[config.mk]
export PLATFORM = asap7
export DESIGN_NAME = onp_arbiter_flat
export DESIGN_NICKNAME = d
export VERILOG_FILES = /design/src/rtl/onp_arbiter_if.sv /design/src/rtl/onp_arbiter.sv /design/src/flat_wrapper.sv
export SDC_FILE = /design/constraint.sdc
export NUM_CORES = 1
export LEC_CHECK = 0
export ABC_AREA = 1
export BUFFER_PORTS_ARGS = -buffer_cell BUFx2_ASAP7_75t_R
export CELL_PAD_IN_SITES_DETAIL_PLACEMENT = 1
export CELL_PAD_IN_SITES_GLOBAL_PLACEMENT = 1
export CORE_UTILIZATION = 25
export CORNER = BC
export CTS_BUF_LIST = BUFx8_ASAP7_75t_R BUFx16f_ASAP7_75t_R
export CTS_CLUSTER_DIAMETER = 15
export DETAILED_ROUTE_END_ITERATION = 7
export HOLD_SLACK_MARGIN = 5.0
export PLACE_DENSITY_LB_ADDON = 0.1
export SKIP_CTS_REPAIR_TIMING = 1
export SYNTH_ARGS = -nofsm -noshare
export SYNTH_HDL_FRONTEND = slang
export SYNTH_SLANG_ARGS = --single-unit
[constraint.sdc]
# times in ps, capacitances in fF
create_clock -name clk -period 350 [get_ports clk]
set_input_delay 17.5 -clock clk [delete_from_list [all_inputs] [get_ports clk]]
set_output_delay 17.5 -clock clk [all_outputs]
set_load 3 [all_outputs]
[src/rtl/onp_arbiter_if.sv]
// Bundle of requester, result and converter-side signals shared by the arbiter.
// slave is the arbiter's view; master is the environment driving it.
interface onp_arbiter_if;
  logic       s0_valid;
  logic [3:0] s0_data;
  logic       s0_ready;
  logic       s1_valid;
  logic [3:0] s1_data;
  logic       s1_ready;
  logic       o0_valid;
  logic [3:0] o0_data;
  logic       o0_ack;
  logic       o1_valid;
  logic [3:0] o1_data;
  logic       o1_ack;
  logic       err0;
  logic       err1;
  logic       busy;
  logic       owner;
  logic [3:0] conv_in_data;
  logic       conv_wr_data;
  logic       conv_ready;
  logic [3:0] conv_data;
  logic       conv_rd;

  modport slave (
    input  s0_valid, s0_data, s1_valid, s1_data, o0_ack, o1_ack, conv_ready, conv_data,
    output s0_ready, s1_ready, o0_valid, o0_data, o1_valid, o1_data,
           err0, err1, busy, owner, conv_in_data, conv_wr_data, conv_rd
  );

  modport master (
    output s0_valid, s0_data, s1_valid, s1_data, o0_ack, o1_ack, conv_ready, conv_data,
    input  s0_ready, s1_ready, o0_valid, o0_data, o1_valid, o1_data,
           err0, err1, busy, owner, conv_in_data, conv_wr_data, conv_rd
  );
endinterface

[src/rtl/onp_arbiter.sv]
// Round-robin sharing of one infix-to-RPN converter between two requesters,
// one whole expression ('=' terminated) at a time, with overlength truncation.
module onp_arbiter #(
  parameter int MAX_LEN = 15
) (
  input  logic          clk,
  input  logic          rst,
  onp_arbiter_if.slave  bus
);

  localparam logic [3:0] TOK_EQ   = 4'hD;
  localparam logic [4:0] LAST_TOK = 5'(MAX_LEN - 1);

  typedef enum logic [1:0] {IDLE, FEED, INJECT, DRAIN} state_t;

  state_t          r_state, w_state_next;
  logic            r_owner, w_owner_next;
  logic [4:0]      r_len, w_len_next;
  logic [3:0]      r_conv_in_data, w_conv_in_data_next;
  logic            r_conv_wr, w_conv_wr_next;
  logic            r_conv_rd, w_conv_rd_next;
  logic [1:0]      r_err, w_err_next;
  logic [1:0]      r_ov, w_ov_next;
  logic [1:0][3:0] r_od, w_od_next;

  logic [1:0] w_sv;
  logic [1:0] w_ack;
  logic [1:0] w_ready;
  logic       w_own_valid;
  logic [3:0] w_own_data;
  logic       w_accept;
  logic       w_route;

  assign w_sv        = {bus.s1_valid, bus.s0_valid};
  assign w_ack       = {bus.o1_ack, bus.o0_ack};
  assign w_own_valid = w_sv[r_owner];
  assign w_own_data  = r_owner ? bus.s1_data : bus.s0_data;
  assign w_ready[0]  = (r_state == FEED) && !r_owner;
  assign w_ready[1]  = (r_state == FEED) && r_owner;
  assign w_accept    = (r_state == FEED) && w_own_valid;

  // A read is skipped right after one, since the FIFO head is still the old token.
  assign w_route = (r_state != IDLE) && bus.conv_ready && !r_conv_rd &&
                   (!r_ov[r_owner] || w_ack[r_owner]);

  always_comb begin
    w_state_next        = r_state;
    w_owner_next        = r_owner;
    w_len_next          = r_len;
    w_conv_in_data_next = r_conv_in_data;
    w_conv_wr_next      = 1'b0;
    w_conv_rd_next      = w_route;
    w_err_next          = 2'b00;
    w_ov_next           = r_ov & ~w_ack;
    w_od_next           = r_od;

    if (w_route) begin
      w_ov_next[r_owner] = 1'b1;
      w_od_next[r_owner] = bus.conv_data;
    end

    case (r_state)
      IDLE: begin
        if (|w_sv) begin
          w_owner_next = (&w_sv) ? ~r_owner : w_sv[1];
          w_len_next   = 5'd0;
          w_state_next = FEED;
        end
      end
      FEED: begin
        if (w_accept) begin
          w_conv_in_data_next = w_own_data;
          w_conv_wr_next      = 1'b1;
          w_len_next          = r_len + 5'd1;
          if (w_own_data == TOK_EQ) begin
            w_state_next = DRAIN;
          end else if (w_len_next == LAST_TOK) begin
            w_state_next = INJECT;
          end
        end
      end
      INJECT: begin
        w_conv_in_data_next = TOK_EQ;
        w_conv_wr_next      = 1'b1;
        w_err_next[r_owner] = 1'b1;
        w_state_next        = DRAIN;
      end
      DRAIN: begin
        w_state_next = DRAIN;
      end
      default: w_state_next = IDLE;
    endcase

    // The expression ends when its '=' leaves the converter.
    if (w_route && (bus.conv_data == TOK_EQ)) begin
      w_state_next = IDLE;
    end
  end

  always_ff @(posedge clk or negedge rst) begin
    if (!rst) begin
      r_state        <= IDLE;
      r_owner        <= 1'b1;
      r_len          <= 5'd0;
      r_conv_in_data <= 4'd0;
      r_conv_wr      <= 1'b0;
      r_conv_rd      <= 1'b0;
      r_err          <= 2'b00;
      r_ov           <= 2'b00;
      r_od           <= '0;
    end else begin
      r_state        <= w_state_next;
      r_owner        <= w_owner_next;
      r_len          <= w_len_next;
      r_conv_in_data <= w_conv_in_data_next;
      r_conv_wr      <= w_conv_wr_next;
      r_conv_rd      <= w_conv_rd_next;
      r_err          <= w_err_next;
      r_ov           <= w_ov_next;
      r_od           <= w_od_next;
    end
  end

  assign bus.s0_ready     = w_ready[0];
  assign bus.s1_ready     = w_ready[1];
  assign bus.o0_valid     = r_ov[0];
  assign bus.o0_data      = r_od[0];
  assign bus.o1_valid     = r_ov[1];
  assign bus.o1_data      = r_od[1];
  assign bus.err0         = r_err[0];
  assign bus.err1         = r_err[1];
  assign bus.busy         = (r_state != IDLE);
  assign bus.owner        = r_owner;
  assign bus.conv_in_data = r_conv_in_data;
  assign bus.conv_wr_data = r_conv_wr;
  assign bus.conv_rd      = r_conv_rd;

endmodule
[src/flat_wrapper.sv]
// flat-port wrapper written by rule: the top's interface ports become plain ports
module onp_arbiter_flat 
#(
  parameter int MAX_LEN = 15
)
  (clk, rst, bus_s0_valid, bus_s0_data, bus_s1_valid, bus_s1_data, bus_o0_ack, bus_o1_ack, bus_conv_ready, bus_conv_data, bus_s0_ready, bus_s1_ready, bus_o0_valid, bus_o0_data, bus_o1_valid, bus_o1_data, bus_err0, bus_err1, bus_busy, bus_owner, bus_conv_in_data, bus_conv_wr_data, bus_conv_rd);
  onp_arbiter_if bus_i ();
  input  logic clk;
  input  logic rst;
  input wire logic [$bits(bus_i.s0_valid)-1:0] bus_s0_valid;
  input wire logic [$bits(bus_i.s0_data)-1:0] bus_s0_data;
  input wire logic [$bits(bus_i.s1_valid)-1:0] bus_s1_valid;
  input wire logic [$bits(bus_i.s1_data)-1:0] bus_s1_data;
  input wire logic [$bits(bus_i.o0_ack)-1:0] bus_o0_ack;
  input wire logic [$bits(bus_i.o1_ack)-1:0] bus_o1_ack;
  input wire logic [$bits(bus_i.conv_ready)-1:0] bus_conv_ready;
  input wire logic [$bits(bus_i.conv_data)-1:0] bus_conv_data;
  output wire logic [$bits(bus_i.s0_ready)-1:0] bus_s0_ready;
  output wire logic [$bits(bus_i.s1_ready)-1:0] bus_s1_ready;
  output wire logic [$bits(bus_i.o0_valid)-1:0] bus_o0_valid;
  output wire logic [$bits(bus_i.o0_data)-1:0] bus_o0_data;
  output wire logic [$bits(bus_i.o1_valid)-1:0] bus_o1_valid;
  output wire logic [$bits(bus_i.o1_data)-1:0] bus_o1_data;
  output wire logic [$bits(bus_i.err0)-1:0] bus_err0;
  output wire logic [$bits(bus_i.err1)-1:0] bus_err1;
  output wire logic [$bits(bus_i.busy)-1:0] bus_busy;
  output wire logic [$bits(bus_i.owner)-1:0] bus_owner;
  output wire logic [$bits(bus_i.conv_in_data)-1:0] bus_conv_in_data;
  output wire logic [$bits(bus_i.conv_wr_data)-1:0] bus_conv_wr_data;
  output wire logic [$bits(bus_i.conv_rd)-1:0] bus_conv_rd;
  assign bus_i.s0_valid = bus_s0_valid;
  assign bus_i.s0_data = bus_s0_data;
  assign bus_i.s1_valid = bus_s1_valid;
  assign bus_i.s1_data = bus_s1_data;
  assign bus_i.o0_ack = bus_o0_ack;
  assign bus_i.o1_ack = bus_o1_ack;
  assign bus_i.conv_ready = bus_conv_ready;
  assign bus_i.conv_data = bus_conv_data;
  assign bus_s0_ready = bus_i.s0_ready;
  assign bus_s1_ready = bus_i.s1_ready;
  assign bus_o0_valid = bus_i.o0_valid;
  assign bus_o0_data = bus_i.o0_data;
  assign bus_o1_valid = bus_i.o1_valid;
  assign bus_o1_data = bus_i.o1_data;
  assign bus_err0 = bus_i.err0;
  assign bus_err1 = bus_i.err1;
  assign bus_busy = bus_i.busy;
  assign bus_owner = bus_i.owner;
  assign bus_conv_in_data = bus_i.conv_in_data;
  assign bus_conv_wr_data = bus_i.conv_wr_data;
  assign bus_conv_rd = bus_i.conv_rd;
  onp_arbiter #(.MAX_LEN(MAX_LEN)) u_core (.clk(clk), .rst(rst), .bus(bus_i));
endmodule
==> qor.txt, run 1 <==
outcome - completed
CTS Sinks - 26
Worst-path clk slew - 14 ps
most used cell, CP - NAND2x2
Final period util - 0.682
vias after detailed routing - 1515
Slew HR - 0.720
Mapped Cells - 164
largest net degree at the start of global routing - 27
number of global-route vias before repair - 1554
first-pass GRT wire length - 707 um
Post-Place Setup Slack - 112 ps
switching pwr - 0.288 mW
chip height - 11.3 um
Synth warnings - 1
CP Data Arrival Time - 261 ps
TritonCTS clock tree - built
worst skew pair latency - 35 ps
crit path kind - reg -> reg
drt pass-1 iters - 2
startpoint types - flop
Hold Violations, Final - 0
r2r endpoint - u_core.bus.o1_data[2]$_DFFE_PN0P_
I/O Pins - 41
final instance area - 28.6 um2
WL M3 - 187 um
max cap viols - 0
Sequential Power Share - 0.333
WL final - 433 um
worst hold path class - in -> async
Max stage delay on crit path - 79 ps
Pins Over Slew Limit - 0
WL M2 - 194 um
Post-Syn Area - 21.8 um2
share of post-route cells with drive strength above 1 - 0.304
post-layout min period - 239 ps
gpl congestion - 0.502
cells along the critical path - INVx2 > OR3x2 > NAND2x2 > NOR2x2 > NAND2x2 > NAND2x1 > OAI21x1
leakage power - 13.2 nW
CTS buffer count - 3
R2R depth - 7
DRC Markers - 0
Clk pwr share - 0.137
CP Capture Type - flop
die area - 128 um2
RSZ-0062 raised after global routing - no
sequential area share after synthesis - 0.452
Layout Area Growth over Synthesis - 31.4%
H-tree Lvls - 1
Worst path slowest cell - DFFASRHQNx1
combinational share of power - 0.531
Setup violations, final - 0
final net count - 257
cell internal pwr - 0.367 mW
Core Footprint - 85.3 um2
WL per Instance - 1.42 um
clk_skew - 1.30 ps
Yosys reg bits - 26
end of the critical path - u_core.bus.o1_data[2]$_DFFE_PN0P_
DP Area - 27.5 um2
global route overflow - 0
Total Power - 0.655 mW
crit path launch - u_core.bus.owner$_DFFE_PN1P_
Detail Route Antenna Nets - 0
Sw Ratio - 0.440
pwr dens - 22900 nW/um2
worst slew pin tran - 89.5 ps
DRT iter0 DRCs - 13
Avg Inst Size Synth - 0.133 um2
setup TNS - 0 ps
post-DP HPWL - 351 um
input/output buffers - 40
GRT Overall Usage - 0.0441
Achievable Freq - 4.19 GHz
RR Startpoint - u_core.bus.owner$_DFFE_PN1P_
Root Buffer - BUFx8
Initial Util - 0.255
Vias/cell - 4.97
maximum VDD drop - 4.06 mV
WP data required - 372 ps
library cells used by synthesis - 24
WL M4 - 32 um
antenna fix cells - 0
Clock Path Buffers - 2
# rows - 34
R2R setup slack - 111 ps
CP max FO - 12
PnR worst setup slack - 111 ps
Die X - 11.3 um
==> logic make-up after synthesis <==
| family | synth area share |
|---|---|
| buffers and inverters | 0.103 |
| and+or+nand+nor | 0.274 |
| DFF | 0.452 |
| AOI/OAI and AO/OA | 0.161 |
| xor gates and xnor gates | 0.00736 |
| other | 0.00201 |
==> worst min path at each step <==
stage / to / depth (start not counted) / slack (ps)
final: u_core.r_ov[0]$_DFF_PN0_ / 2 / 5
after global routing: u_core.r_state[0]$_DFFE_PN0P_ / 3 / 5
after detailed placement: u_core.bus.o0_data[2]$_DFFE_PN0P_ / 2 / 34
after CTS: u_core.bus.o0_data[2]$_DFFE_PN0P_ / 2 / -5
after global placement: u_core.bus.o0_data[2]$_DFFE_PN0P_ / 2 / 34
after floorplan: u_core.bus.owner$_DFFE_PN1P_ / 0 / -8
==> final cells by class <==
| type | count | area [um2] |
|---|---|---|
| multi-input cells | 92 | 9.64 |
| clock buffers | 4 | 0.700 |
| inverters | 43 | 1.95 |
| repair buffers | 46 | 3.35 |
| well taps | 68 | 1.98 |
| tie cells | 26 | 1.14 |
| fillers | 520 | 56.6 |
| flip-flops and latches | 26 | 9.86 |
==> metrics by stage <==
step / hold slack, ps / cells / util
2_1_floorplan: -8.29 / 189 / -
3_3_place_gp: 33.9 / 295 / 0.322
3_5_place_dp: 34.3 / 295 / 0.322
4_1_cts: -4.77 / 299 / 0.331
5_1_grt: 5.13 / 305 / 0.336
6_report: 4.67 / 305 / 0.336
==> power groups by stage <==
stage	clock network (mW)	registers (mW)	logic (mW)
4_1_cts	0.0914	0.219	0.353
5_1_grt	0.0953	0.222	0.369
2_1_floorplan	0	0.211	0.292
3_3_place_gp	0	0.221	0.351
3_5_place_dp	0	0.221	0.352
6_report	0.0896	0.218	0.348
==> registers in the layout, indices dropped and copies added (netlist names) <==
signal                   cells
u_core.bus.conv_rd           1
u_core.r_err                 2
u_core.bus.conv_wr_data      1
u_core.bus.o0_data           4
u_core.bus.conv_in_data      4
u_core.bus.owner             1
u_core.bus.o1_data           4
u_core.r_state               2
u_core.r_len                 5
u_core.r_ov                  2
==> placed cells by master (no fill, tap or decap) <==
cell          n
AND2x2        1
AND3x1        5
AND3x4        1
AO21x1       14
AOI21x1       2
BUFx2        46
BUFx8         4
DFFASRHQNx1  26
INVx1        38
INVx2         5
NAND2x1      21
NAND2x2       6
NAND3x1       1
NOR2x1       14
NOR2x2        3
NOR3x1        2
OA211x2       1
OA21x2        2
OAI21x1      11
OAI22x1       3
OR2x2         1
OR3x2         1
OR4x1         2
TIEHIx1      26
XOR2x2        1
==> cell usage after synthesis (all sizes together) <==
| cell | n | area [um2] |
|---|---|---|
| INV | 43 | 1.95 |
| OAI21 | 11 | 1.28 |
| NOR3 | 2 | 0.321 |
| OA211 | 1 | 0.117 |
| AND2 | 1 | 0.0875 |
| XOR2 | 1 | 0.160 |
| AOI21 | 2 | 0.233 |
| NAND2 | 27 | 2.71 |
| DFFASRHQN | 26 | 9.86 |
| OA21 | 2 | 0.204 |
| OR4 | 2 | 0.204 |
| OR2 | 1 | 0.0875 |
| OAI22 | 3 | 0.437 |
| NAND3 | 1 | 0.160 |
| BUF | 2 | 0.292 |
| TIEHI | 1 | 0.0437 |
| AND3 | 6 | 0.642 |
| AO21 | 14 | 1.22 |
| OR3 | 1 | 0.102 |
| NOR2 | 17 | 1.66 |
==> per-layer routing <==
layer	global-route usage	vias up	part of all wire
M3	0.0785	58	0.43
M1	-	616	-
M7	0	-	0
M6	0	0	0
M5	0.0173	0	0.044
M2	0.106	814	0.45
M4	0.0161	27	0.074
==> worst max-delay path, delay by kind of cell (launching register included) <==
family	cells	cell delay (ps)
and+or+nand+nor	5	99
DFF	1	79
buffers and inverters	1	37
AOI/OAI and AO/OA	1	7
No activity file was read; power rests on OpenSTA's default activity.
==> run 2: changes to the inputs <==
==> constraint.sdc (replaced) <==
# times in ps, capacitances in fF
create_clock -name clk -period 190 [get_ports clk]
set_input_delay 9.5 -clock clk [delete_from_list [all_inputs] [get_ports clk]]
set_output_delay 9.5 -clock clk [all_outputs]
set_load 3 [all_outputs]
==> qor.txt, run 2 (synthesis results as in run 1) <==
outcome - completed
largest net degree at the start of global routing - 27
Clock Path Buffers - 2
# rows - 34
max cap viols - 0
post-DP HPWL - 347 um
M2 usage - 0.100
global route overflow - 0
Detail Route Antenna Nets - 0
gpl congestion - 0.494
CP Data Arrival Time - 202 ps
CTS Sinks - 26
register bank with the most flops - u_core.r_len
Core Footprint - 85.3 um2
clk_skew - 1.33 ps
GR Layer Usage M3 - 0.0763
max reg flops - 5
final net count - 280
DRT iter0 DRCs - 20
Vias/cell - 4.82
Worst-path clk slew - 14 ps
GR Util M4 - 0.0148
CP Capture Type - flop
startpoint types - flop
worst hold slack - 8.36 ps
first-pass GRT wire length - 678 um
Layout fillers - 540
Layout Area Growth over Synthesis - 40.1%
Slew HR - 0.840
Root Buffer - BUFx8
crit path kind - reg -> reg
maximum VDD drop - 6.72 mV
leakage power - 14.7 nW
Hold Violations, Final - 0
worst hold path class - in -> reg
commonest non-fill, non-tap cell in the layout - BUFx2
drt pass-1 iters - 3
CP max FO - 6
GRT Overall Usage - 0.0422
WL per Instance - 1.36 um
Initial Util - 0.255
Pins Over Slew Limit - 0
number of global-route vias before repair - 1529
Die X - 11.3 um
Setup violations, final - 0
die area - 128 um2
worst skew pair latency - 35 ps
chip height - 11.3 um
WL final - 446 um
RSZ-0062 raised after global routing - no
pwr dens - 41300 nW/um2
worst slew pin tran - 51.1 ps
antenna fix cells - 0
Placed Instances - 302
DRC Markers - 0
I/O Pins - 41
multi-input logic area - 9.64 um2
CTS buffer count - 3
non-filler cells, final - 328
input/output buffers - 40
share of post-route cells with drive strength above 1 - 0.365
Achievable Freq - 5.60 GHz
register area - 9.86 um2
WP data required - 213 ps
vias after detailed routing - 1582
H-tree Lvls - 1
commonest cells after routing, fill and taps aside - BUFx2 (62), INVx1 (38), DFFASRHQNx1 (26), TIEHIx1 (26), NAND2x1 (21)
TritonCTS clock tree - built
setup TNS - 0 ps
post-layout min period - 179 ps
Final period util - 0.940
GR peak layer - M2
## run 2: area by class of cell
type,count,area share
Clock buffer,4,0.0229
Sequential cell,26,0.323
Multi-Input combinational cell,92,0.316
Tap cell,68,0.0650
Tie cell,26,0.0373
Inverter,43,0.0640
Timing Repair Buffer,69,0.172
## run 2: stage by stage
step	setup WS, ps	power (mW)	utilization	instance area, um2
3_3_place_gp	11.2	1.10	0.331	28.2
4_1_cts	9.63	1.26	0.339	28.9
6_report	11.4	1.26	0.358	30.5
5_1_grt	2.09	1.31	0.358	30.5
3_5_place_dp	10.8	1.09	0.331	28.2
2_1_floorplan	14.5	0.926	-	22.9
## run 2: per-layer routing
| layer | vias to the layer above | share of wire | wire length (um) |
|---|---|---|---|
| M7 | - | 0 | 0 |
| M5 | 0 | 0.054 | 24 |
| M2 | 843 | 0.47 | 209 |
| M6 | 0 | 0 | 0 |
| M3 | 51 | 0.41 | 185 |
| M1 | 662 | - | - |
| M4 | 26 | 0.058 | 26 |
## run 2: final timing paths
kind,slack (ps),endpoint,from,cells past startpoint
max in group asynchronous,130,u_core.bus.o1_data[0]$_DFFE_PN0P_,rst,5
min reg2reg,38,u_core.bus.conv_in_data[1]$_DFFE_PN0P_,u_core.bus.conv_in_data[1]$_DFFE_PN0P_,1
max,11,u_core.r_len[2]$_DFFE_PN0P_,u_core.r_state[0]$_DFFE_PN0P_,6
min,8,u_core.bus.conv_rd$_DFF_PN0_,bus_conv_ready,4
max reg2reg,11,u_core.r_len[2]$_DFFE_PN0P_,u_core.r_state[0]$_DFFE_PN0P_,6
min in group asynchronous,12,u_core.r_len[3]$_DFFE_PN0P_,rst,4
## run 2: worst max-delay path: stages, from the launching register on
cell,delay (ps)
DFFASRHQNx1,60
NOR2x1,33
NAND2x2,23
NAND2x2,13
NAND2x2,15
OAI21x1,10
AOI21x1,10
## run 2: report_power, final
part	total, mW	switching [mW]	internal [mW]
sequential	0.386	0.0644	0.322
clock	0.162	0.0668	0.0955
combinational	0.711	0.409	0.302
==> run 3: changes to the inputs <==
--- a/config.mk
+++ b/config.mk
@@ -9,13 +9,14 @@
 export BUFFER_PORTS_ARGS = -buffer_cell BUFx2_ASAP7_75t_R
 export CELL_PAD_IN_SITES_DETAIL_PLACEMENT = 1
 export CELL_PAD_IN_SITES_GLOBAL_PLACEMENT = 1
+export CORE_MARGIN = 1
 export CORE_UTILIZATION = 25
 export CORNER = BC
 export CTS_BUF_LIST = BUFx8_ASAP7_75t_R BUFx16f_ASAP7_75t_R
 export CTS_CLUSTER_DIAMETER = 15
 export DETAILED_ROUTE_END_ITERATION = 7
 export HOLD_SLACK_MARGIN = 5.0
-export PLACE_DENSITY_LB_ADDON = 0.1
+export PLACE_DENSITY = 0.55
 export SKIP_CTS_REPAIR_TIMING = 1
 export SYNTH_ARGS = -nofsm -noshare
 export SYNTH_HDL_FRONTEND = slang
==> qor.txt, run 3 (synthesis results as in run 1) <==
outcome - completed
crit path kind - reg -> reg
# rows - 34
GRT Overall Usage - 0.0432
commonest cells after routing, fill and taps aside - BUFx2 (63), INVx1 (38), DFFASRHQNx1 (26), TIEHIx1 (26), NAND2x1 (21)
Worst-path clk slew - 14 ps
Final period util - 0.941
Slew HR - 0.735
R2R depth - 9
cells along the critical path - BUFx6f > BUFx3 > NAND2x1 > NAND2x1 > NAND2x1 > OAI21x1 > NOR2x1 > NOR2x1 > AND2x2
Initial Util - 0.255
Die X - 11.3 um
DRT iter0 DRCs - 12
Detail Route Antenna Nets - 0
RR Startpoint - u_core.bus.owner$_DFFE_PN1P_
startpoint types - flop
largest net degree at the start of global routing - 27
number of global-route vias before repair - 1574
post-layout min period - 179 ps
WP data required - 212 ps
WL final - 455 um
pwr dens - 40600 nW/um2
drt pass-1 iters - 3
R2R setup slack - 11 ps
most used cell, CP - NAND2x1
Layout Area Growth over Synthesis - 39.8%
vias after detailed routing - 1593
CTS buffer count - 3
leakage power - 14.6 nW
Max stage delay on crit path - 48 ps
Hold Path Stages - 4
input/output buffers - 40
WL M4 - 20 um
min-delay src - bus_conv_ready
max reg flops - 5
I/O Pins - 41
chip height - 11.3 um
Total Power - 1.24 mW
CTS Sinks - 26
Hold Violations, Final - 0
Root Buffer - BUFx8
WL per Instance - 1.38 um
hold endpoint - u_core.bus.conv_rd$_DFF_PN0_
worst hold path class - in -> reg
H-tree Lvls - 1
worst skew pair latency - 35 ps
CP max FO - 6
antenna fix cells - 0
CP Capture Type - flop
WL M3 - 211 um
r2r endpoint - u_core.r_state[1]$_DFFE_PN0P_
Worst path slowest cell - DFFASRHQNx1
first-pass GRT wire length - 697 um
WL M2 - 197 um
Setup violations, final - 0
RSZ-0062 raised after global routing - no
Layout fillers - 540
die area - 128 um2
register bank with the most flops - u_core.r_len
Core Footprint - 85.3 um2
setup TNS - 0 ps
maximum VDD drop - 6.41 mV
CP Data Arrival Time - 201 ps
gpl congestion - 0.496
Pins Over Slew Limit - 0
post-DP HPWL - 351 um
clk_skew - 1.42 ps
DRC Markers - 0
global route overflow - 0
worst slew pin tran - 84.8 ps
Top Layer Used - M5
final net count - 282
TritonCTS clock tree - built
Vias/cell - 4.84
commonest non-fill, non-tap cell in the layout - BUFx2
Achievable Freq - 5.60 GHz
max cap viols - 0
share of post-route cells with drive strength above 1 - 0.368
Clock Path Buffers - 2
==> run 3: per-stage QoR <==
| step | hold slack, ps | worst slack, ps | utilization | instance area (um2) | std cells |
|---|---|---|---|---|---|
| floorplan | -16.3 | 14.5 | - | 22.9 | 189 |
| global placement | 26.0 | 11.5 | 0.329 | 28.1 | 301 |
| detailed placement | 26.5 | 9.37 | 0.329 | 28.1 | 301 |
| CTS | -12.3 | 7.49 | 0.335 | 28.6 | 304 |
| global route | 8.16 | 4.81 | 0.357 | 30.4 | 329 |
| finish | 8.14 | 11.3 | 0.357 | 30.4 | 329 |
==> run 3: power breakdown <==
part	switching [mW]	leakage (nW)	internal, mW	total [mW]
Clock	0.0663	0.457	0.0722	0.138
Combinational	0.409	11.2	0.301	0.711
Sequential	0.0642	2.94	0.322	0.386
Total	0.540	14.6	0.695	1.24
==> run 3: worst max-delay path: cells and delay by family, from the launching register on <==
| family | cells | cell delay (ps) |
|---|---|---|
| flip-flops | 1 | 48 |
| buffers and inverters | 2 | 36 |
| AO/OA/AOI/OAI | 1 | 16 |
| AND/OR/NAND/NOR | 6 | 63 |
==> run 3: final cells by class <==
cell class / instances / area (um2) / share of cell area
Multi-Input combinational cell: 92 / 9.64 / 0.317
Clock buffer: 3 / 0.525 / 0.0172
Sequential cell: 26 / 9.86 / 0.324
Tie cell: 26 / 1.14 / 0.0374
Inverter: 43 / 1.95 / 0.0642
Tap cell: 68 / 1.98 / 0.0651
Timing Repair Buffer: 71 / 5.35 / 0.176
==> run 3: routing by layer <==
layer / vias to the layer above / global-route usage
M7: - / 0
M4: 30 / 0.0132
M3: 52 / 0.0807
M5: 0 / 0.0203
M1: 665 / -
M6: 0 / 0
M2: 846 / 0.0985
==> run 3: worst max-delay path by stage <==
| stage | startpoint | end | cells after the start |
|---|---|---|---|
| final | u_core.bus.owner$_DFFE_PN1P_ | u_core.r_state[1]$_DFFE_PN0P_ | 9 |
| after CTS | u_core.bus.owner$_DFFE_PN1P_ | u_core.r_len[2]$_DFFE_PN0P_ | 8 |
| after floorplan | u_core.r_state[0]$_DFFE_PN0P_ | u_core.r_len[3]$_DFFE_PN0P_ | 6 |
| after global routing | u_core.bus.owner$_DFFE_PN1P_ | u_core.r_state[1]$_DFFE_PN0P_ | 9 |
| after global placement | u_core.bus.owner$_DFFE_PN1P_ | u_core.r_len[2]$_DFFE_PN0P_ | 8 |
| after detailed placement | u_core.bus.owner$_DFFE_PN1P_ | u_core.r_len[2]$_DFFE_PN0P_ | 8 |
